**src/rtl/cpu_bus_ctrl.sv**
```systemverilog
// rtl/cpu_bus_ctrl.sv - CPU-to-memory req/ack bus controller with core stall and timeout error
module cpu_bus_ctrl #(
    parameter int ADDR_WIDTH     = 16,
    parameter int DATA_WIDTH     = 8,
    parameter int TIMEOUT_CYCLES = 16
) (
    input  logic                  clk,
    input  logic                  rst,
    input  logic                  cpu_req_rdwr,
    input  logic                  cpu_which_rdwr,
    input  logic [ADDR_WIDTH-1:0] cpu_addr,
    input  logic [DATA_WIDTH-1:0] cpu_data_out,
    output logic [DATA_WIDTH-1:0] cpu_data_in,
    output logic                  cpu_enable,
    output logic                  mem_req,
    output logic                  mem_we,
    output logic [ADDR_WIDTH-1:0] mem_addr,
    output logic [DATA_WIDTH-1:0] mem_wr_data,
    input  logic                  mem_ack,
    input  logic [DATA_WIDTH-1:0] mem_rd_data,
    input  logic                  err_clr,
    output logic                  bus_error,
    output logic                  busy
);

    // Encoding of cpu_which_rdwr for a read access
    localparam logic WHICH_READ = 1'b0;

    // Counter only needs to reach TIMEOUT_CYCLES-1; it is cleared on every REQ entry
    localparam int              CNT_W    = $clog2(TIMEOUT_CYCLES);
    localparam logic [CNT_W-1:0] CNT_LAST = CNT_W'(TIMEOUT_CYCLES - 1);

    typedef enum logic [1:0] {
        ST_IDLE = 2'd0,
        ST_REQ  = 2'd1,
        ST_DONE = 2'd2
    } state_t;

    state_t            state;
    state_t            state_next;
    logic [CNT_W-1:0]  wait_cnt;
    logic              start_access;
    logic              ack_done;
    logic              timeout_hit;

    // State register
    always_ff @(posedge clk) begin
        if (rst) begin
            state <= ST_IDLE;
        end else begin
            state <= state_next;
        end
    end

    // Next-state decode and the single-cycle events that drive the datapath
    always_comb begin
        state_next   = state;
        start_access = 1'b0;
        ack_done     = 1'b0;
        timeout_hit  = 1'b0;
        case (state)
            ST_IDLE: begin
                if (cpu_req_rdwr) begin
                    start_access = 1'b1;
                    state_next   = ST_REQ;
                end
            end
            ST_REQ: begin
                if (mem_ack) begin
                    ack_done   = 1'b1;
                    state_next = ST_DONE;
                end else if (wait_cnt == CNT_LAST) begin
                    timeout_hit = 1'b1;
                    state_next  = ST_DONE;
                end
            end
            ST_DONE: begin
                state_next = ST_IDLE;
            end
            default: begin
                state_next = ST_IDLE;
            end
        endcase
    end

    // Core stall: frozen as soon as a request is seen, released only for the DONE cycle
    always_comb begin
        cpu_enable = ((state == ST_IDLE) && !cpu_req_rdwr) || (state == ST_DONE);
    end

    // Memory-side registers, read data return, wait counter, error flag and busy
    always_ff @(posedge clk) begin
        if (rst) begin
            mem_req     <= 1'b0;
            mem_we      <= 1'b0;
            mem_addr    <= '0;
            mem_wr_data <= '0;
            cpu_data_in <= '0;
            wait_cnt    <= '0;
            bus_error   <= 1'b0;
            busy        <= 1'b0;
        end else begin
            if (start_access) begin
                mem_req     <= 1'b1;
                mem_we      <= cpu_which_rdwr;
                mem_addr    <= cpu_addr;
                mem_wr_data <= cpu_data_out;
                wait_cnt    <= '0;
            end else if (ack_done) begin
                mem_req <= 1'b0;
                if (mem_we == WHICH_READ) begin
                    cpu_data_in <= mem_rd_data;
                end
            end else if (timeout_hit) begin
                mem_req <= 1'b0;
                if (mem_we == WHICH_READ) begin
                    cpu_data_in <= '1;
                end
            end else if (state == ST_REQ) begin
                wait_cnt <= wait_cnt + 1'b1;
            end

            // A timeout in the same cycle as err_clr keeps the error set
            if (timeout_hit) begin
                bus_error <= 1'b1;
            end else if (err_clr) begin
                bus_error <= 1'b0;
            end

            busy <= (state_next != ST_IDLE);
        end
    end

endmodule

```
**config.mk**
```make
export PLATFORM = asap7
export DESIGN_NAME = cpu_bus_ctrl
export DESIGN_NICKNAME = d
export VERILOG_FILES = /design/src/rtl/cpu_bus_ctrl.sv
export SDC_FILE = /design/constraint.sdc
export NUM_CORES = 1
export LEC_CHECK = 0
export BUFFER_PORTS_ARGS = -buffer_cell BUFx2_ASAP7_75t_R
export CAP_MARGIN = 30
export CORE_ASPECT_RATIO = 2
export CORE_MARGIN = 1.2
export CORE_UTILIZATION = 33
export CORNER = TC
export CTS_CLUSTER_SIZE = 25
export DETAILED_ROUTE_END_ITERATION = 7
export GPL_TIMING_DRIVEN = 1
export HOLD_SLACK_MARGIN = 2.0
export MAX_ROUTING_LAYER = M5
export PLACE_DENSITY = 0.55
export SLEW_MARGIN = 20
export SYNTH_ARGS = -nofsm -noshare
export SYNTH_HDL_FRONTEND = slang
export SYNTH_SLANG_ARGS = --single-unit
```
**constraint.sdc**
```tcl
# times in ps, capacitances in fF
create_clock -name clk -period 210 [get_ports clk]
set_input_delay 21 -clock clk [delete_from_list [all_inputs] [get_ports clk]]
set_output_delay 21 -clock clk [all_outputs]
set_load 2 [all_outputs]
```
==> results of run 1 <==
==> final cells by class <==
class / count / area (um^2)
clock buffers: 7 / 1.39
clock inverters: 1 / 0.321
fillers: 458 / 39.8
inverters: 51 / 2.29
multi-input cells: 98 / 11.2
flip-flops and latches: 42 / 12.3
well taps: 92 / 2.68
repair buffers: 109 / 8.53
==> sequential cells by signal, indices dropped and copies added (netlist names) <==
signal / count
bus_error: 1
wait_cnt: 4
mem_we: 1
cpu_data_in: 8
mem_addr: 16
busy: 1
mem_req: 1
mem_wr_data: 8
state: 2
==> power groups by stage <==
stage / Combinational (mW) / Sequential [mW] / Clock (mW)
after floorplan: 0.0737 / 0.273 / 0
after global placement: 0.111 / 0.275 / 0
after detailed placement: 0.111 / 0.275 / 0
after CTS: 0.119 / 0.264 / 0.234
after global routing: 0.126 / 0.265 / 0.243
final: 0.119 / 0.264 / 0.231
==> repair_timing <==
action	4_1_cts	5_1_grt
setup buffers	2	0
pin swaps	0	0
setup endpoints to repair	10	2
endpoints found under the hold margin	10	2
cloned	0	0
gates resized for setup	2	6
hold buffers	18	2
==> logic make-up after synthesis <==
logic type | synth area share
compound gates | 0.247
buf+inv | 0.128
flops | 0.456
simple gates | 0.169
==> tightest hold or removal path, stage by stage <==
cell and delay, ps:
BUFx2 15, BUFx2 17, INVx1 8, AOI221x1 15
==> routing by layer <==
metal / global-route usage / routed length [um] / share of wire / vias up
M2: 0.107 / 213 / 0.36 / 1057
M7: - / 0 / 0 / -
M1: - / - / - / 875
M5: 0.0350 / 51 / 0.086 / 0
M3: 0.120 / 291 / 0.49 / 97
M4: 0.0203 / 36 / 0.061 / 43
M6: - / 0 / 0 / 0
==> placed cells by master, fill, tap and decap left out, drive strengths merged <==
| cell type | Yosys | layout |
|---|---|---|
| OR3 | 1 | 1 |
| INV | 51 | 51 |
| AO211 | 1 | 1 |
| OR4 | 4 | 4 |
| OA21 | 1 | 1 |
| AND3 | 1 | 1 |
| AOI21 | 3 | 3 |
| AOI211 | 1 | 1 |
| AND5 | 1 | 1 |
| AND4 | 4 | 4 |
| NAND2 | 2 | 2 |
| NOR2 | 3 | 3 |
| DFFHQN | 42 | 42 |
| OR2 | 28 | 28 |
| AND2 | 1 | 1 |
| BUF | 12 | 116 |
| OA211 | 27 | 27 |
| AOI221 | 9 | 9 |
| CKINVDC | 0 | 1 |
| OR5 | 1 | 1 |
| NAND3 | 1 | 1 |
| AO21 | 9 | 9 |
==> worst paths after layout <==
| path | cells after the start | start | endpoint | slack, ps |
|---|---|---|---|---|
| setup / recovery | 5 | state[0] | bus_error | 5 |
| hold / removal | 4 | mem_rd_data[2] | cpu_data_in[2] | 3 |
| setup reg to reg | 5 | state[0] | bus_error | 5 |
| hold reg to reg | 1 | cpu_data_in[2] | cpu_data_in[2] | 60 |
==> impl_metrics.py, run 1 <==
metrics = {
    "layout": {
        "finalNonFillerCells": 400,
        "insertedDiodeCount": 0,
        "layout.nets": 345,
        "synthToLayoutAreaGrowth_pct": 43.9,
        "final_core_util": 0.493,
        "drive_gt1_frac": 0.597,
        "finalInstanceArea_um2": 38.7,
    },
    "floorplan": {
        "fp-row-count": 46,
        "ioPinCount": 75,
        "core_um2": 78.5,
        "initial_core_util": 0.342,
        "fp.dieW_um": 8.78,
        "die_h_um": 15.2,
        "die-area_um2": 133,
    },
    "pwr": {
        "clkPwrFrac": 0.376,
        "pwr-share-comb": 0.193,
        "total_power_uw": 614,
        "seq_power_share": 0.430,
        "peakVddDrop_uv": 3990,
        "p_sw_frac": 0.247,
        "power_density_mw_per_mm2": 15900,
        "p_int_uw": 462,
        "switching_power_uw": 152,
        "leakagePower_nw": 33.7,
    },
    "logic_synthesis": {
        "yosys_warnings": 1,
        "synth_nets": 241,
        "synthMostInstantiatedCell": "INVx1",
        "synth_area_um2": 26.9,
        "synth_area_leaders": "DFFHQNx1 46%, OA211x2 12%, OR2x2 9.1%",
        "yosysSeqAreaShare": 0.456,
        "synth_top_area_frac": 0.456,
        "synth_commonest_cells": "49 x INVx1, 42 x DFFHQNx1, 28 x OR2x2, 27 x OA211x2",
        "avgSynthCellArea_um2": 0.132,
        "synthCells": 203,
        "yosysTopAreaCell": "DFFHQNx1",
        "ys_async_sr_fraction": 0,
        "synthDistinctLibCells": 26,
        "synth_ff_type": "DFFHQNx1",
        "synth_seq_cells": 42,
    },
    "place": {
        "dp_cells": 370,
        "portBuffers": 74,
        "hpwl_um": 454,
        "gp_congestion": 0.537,
        "placed_cell_area_um2": 35.1,
        "place_ws_ps": 4.29,
    },
    "worst_setup_path": {
        "required_ps": 257,
        "slowest_stage": "DFFHQNx2",
        "crit_family": "flip-flops",
        "arrival_ps": 252,
        "critPathLaunchType": "flip-flop",
        "crit_buf_inv": 3,
        "end_kind": "flip-flop",
        "worstSetupPathType": "reg -> reg",
        "crit_fanout": 7,
        "crit_path_max_incr_delay_ps": 71,
        "path_cells": "BUFx6f -> BUFx4f -> OR4x2 -> AOI21x1 -> BUFx2",
    },
    "min_path": {
        "hp-class": "in -> reg",
    },
    "sta": {
        "clock.fmax_mhz": 4880,
        "period_minus_slack_ps": 205,
        "holdWs_ps": 3.22,
        "post-route-period-util": 0.976,
        "slew_headroom": 0.727,
        "worst_slack_ps": 4.98,
        "maxSlewViolCount": 0,
        "clock_skew_ps": 4.54,
        "fin_setup_tns_ps": 0,
        "rsz0062_at_grt": "no",
        "worst_pin_slew_ps": 87.3,
        "hold_violations": 0,
        "finalSetupViolations": 0,
    },
    "flow_run": {
        "max_cap_viol_count": 0,
    },
    "detailed_routing": {
        "routed_wl_um": 592,
        "wl_per_cell_um": 1.48,
        "vias": 2072,
        "drtIter0Drc": 32,
        "drc_errors": 0,
        "first_pass_iters": 2,
        "via_per_inst": 5.18,
        "ant_nets": 0,
    },
    "clock_tree": {
        "htreeDepth": 2,
        "cts.path.max_buffers": 2,
        "path_clk_slew_ps": 29,
        "cts_buffers": 5,
        "cts_root_buf": "BUFx4",
        "clock_latency_ps": 59,
        "clock-sinks": 42,
        "cts_tree": "done",
    },
    "grt": {
        "grt_pass1_wl_um": 970,
        "grtUsageTotal": 0.0754,
        "grt_overflow_total": 0,
        "grt_pass1_vias": 2156,
        "grt_max_degree": 27,
    },
    "outcome": {
        "status": "finished clean",
    },
}
Power figures use the tool's default switching activity.
==> inputs of run 2 (changes only) <==
--- a/config.mk
+++ b/config.mk
@@ -5,18 +5,19 @@
 export SDC_FILE = /design/constraint.sdc
 export NUM_CORES = 1
 export LEC_CHECK = 0
+export ABC_CLOCK_PERIOD_IN_PS = 210
 export BUFFER_PORTS_ARGS = -buffer_cell BUFx2_ASAP7_75t_R
 export CAP_MARGIN = 30
 export CORE_ASPECT_RATIO = 2
 export CORE_MARGIN = 1.2
-export CORE_UTILIZATION = 33
+export CORE_UTILIZATION = 35
 export CORNER = TC
 export CTS_CLUSTER_SIZE = 25
 export DETAILED_ROUTE_END_ITERATION = 7
-export GPL_TIMING_DRIVEN = 1
+export GPL_TIMING_DRIVEN = 0
 export HOLD_SLACK_MARGIN = 2.0
 export MAX_ROUTING_LAYER = M5
-export PLACE_DENSITY = 0.55
+export PLACE_DENSITY = 0.57
 export SLEW_MARGIN = 20
 export SYNTH_ARGS = -nofsm -noshare
 export SYNTH_HDL_FRONTEND = slang
==> impl_metrics.py, run 2 (synthesized netlist as in run 1, its figures left out) <==
metrics = {
    "sta": {
        "clock.fmax_mhz": 4890,
        "rsz0062_at_grt": "yes",
        "worst_slack_ps": 5.38,
        "clock_skew_ps": 3.10,
        "finalSetupViolations": 0,
        "period_minus_slack_ps": 205,
        "slew_headroom": 0.865,
        "maxSlewViolCount": 0,
        "worst_pin_slew_ps": 43.3,
        "post-route-period-util": 0.974,
        "fin_setup_tns_ps": 0,
        "hold_violations": 0,
    },
    "worst_setup_path": {
        "worstSetupPathType": "reg -> reg",
        "crit_path_max_incr_delay_ps": 68,
        "end_kind": "flip-flop",
        "path_cells": "OR4x2 -> AO211x2 -> BUFx6f -> AOI221x1",
        "arrival_ps": 249,
        "required_ps": 254,
        "crit_fanout": 10,
        "slowest_stage": "DFFHQNx1",
        "critPathLaunchType": "flip-flop",
        "crit_family": "flip-flops",
        "crit_start": "wait_cnt[2]",
        "crit_buf_inv": 1,
        "rr_startpoint": "wait_cnt[2]",
    },
    "floorplan": {
        "fp.dieW_um": 8.59,
        "core_um2": 74.1,
        "ioPinCount": 75,
        "initial_core_util": 0.362,
        "die_h_um": 14.8,
        "fp-row-count": 45,
        "die-area_um2": 127,
    },
    "detailed_routing": {
        "drc_errors": 0,
        "wl_m3_um": 270,
        "via_per_inst": 5.17,
        "wl_per_cell_um": 1.44,
        "wl_m2_um": 204,
        "ant_nets": 0,
        "drtIter0Drc": 21,
        "routed_wl_um": 559,
        "wl_m4_um": 36,
        "first_pass_iters": 4,
        "vias": 2007,
    },
    "clock_tree": {
        "htreeDepth": 2,
        "cts_tree": "done",
        "clock_latency_ps": 56,
        "cts_root_buf": "BUFx4",
        "cts.path.max_buffers": 2,
        "path_clk_slew_ps": 22,
        "cts_buffers": 5,
        "clock-sinks": 42,
    },
    "flow_run": {
        "max_cap_viol_count": 0,
    },
    "layout": {
        "finalNonFillerCells": 388,
        "layout.nets": 336,
        "final_common_cell": "BUFx2",
        "fillers": 421,
        "final_cell_mix": "89 x BUFx2, 48 x INVx1, 42 x DFFHQNx1, 28 x OR2x2, 27 x OA211x2",
        "drive_gt1_frac": 0.584,
        "finalInstanceArea_um2": 36.7,
        "largest_reg_flops": 16,
        "synthToLayoutAreaGrowth_pct": 36.6,
        "largest-register": "mem_addr",
        "top_regs": "mem_addr x16, cpu_data_in x8, mem_wr_data x8",
        "insertedDiodeCount": 0,
    },
    "place": {
        "gp_congestion": 0.514,
        "place_ws_ps": -2.75,
        "portBuffers": 74,
        "dp_cells": 367,
        "placed_cell_area_um2": 34.9,
        "hpwl_um": 450,
    },
    "grt": {
        "grt_pass1_vias": 2073,
        "grt_pass1_wl_um": 885,
        "grt_max_degree": 13,
        "grtUsageTotal": 0.0722,
        "grt_overflow_total": 0,
    },
    "pwr": {
        "leakagePower_nw": 30.9,
        "power_density_mw_per_mm2": 13800,
        "peakVddDrop_uv": 3720,
    },
    "outcome": {
        "status": "finished clean",
    },
    "min_path": {
        "hp-class": "in -> reg",
        "hp-start": "err_clr",
    },
}
run 2: report_power, final:
part,internal [mW],switching (mW)
Sequential,0.257,0.00678
Clock,0.0539,0.0741
Combinational,0.0611,0.0540
run 2: worst paths after layout:
kind	end	slack, ps	cells past startpoint
setup / recovery	cpu_data_in[4]	5	4
hold / removal	bus_error	4	4
setup reg to reg	cpu_data_in[4]	5	4
hold reg to reg	cpu_data_in[3]	59	1
run 2: per-stage QoR:
step                       util  power (mW)  hold slack, ps
final                     0.495       0.507            3.73
after global placement    0.470       0.385            50.3
after global routing      0.495       0.526            2.20
after CTS                 0.491       0.513            2.46
after detailed placement  0.470       0.385            50.7
after floorplan               -       0.347            31.4
run 2: layout make-up:
type / count / area, um^2 / share of cell area
flip-flops and latches: 42 / 12.2 / 0.334
plain buffers: 12 / 1.17 / 0.0318
repair buffers: 88 / 6.46 / 0.176
inverters: 51 / 2.30 / 0.0628
clock inverters: 1 / 0.0729 / 0.00199
well taps: 90 / 2.62 / 0.0715
clock buffers: 6 / 0.627 / 0.0171
multi-input cells: 98 / 11.2 / 0.305
run 2: worst min-delay path, stage by stage:
cell	delay [ps]
BUFx2	13
BUFx2	15
OR2x2	17
AOI21x1	8
run 2: repair_timing:
| item | 4_1_cts | 5_1_grt |
|---|---|---|
| setup endpoints to repair | 19 | 24 |
| endpoints found under the hold margin | 10 | 2 |
| resized for setup | 2 | 3 |
| hold buffers | 10 | 2 |
| setup buffers | 1 | 1 |
run 2: layer usage:
| layer | part of all wire | GRT usage | up-vias |
|---|---|---|---|
| M1 | - | - | 856 |
| M2 | 0.36 | 0.0986 | 1003 |
| M3 | 0.48 | 0.116 | 104 |
| M4 | 0.064 | 0.0218 | 44 |
| M5 | 0.084 | 0.0347 | 0 |
| M6 | 0 | - | 0 |
| M7 | 0 | - | - |
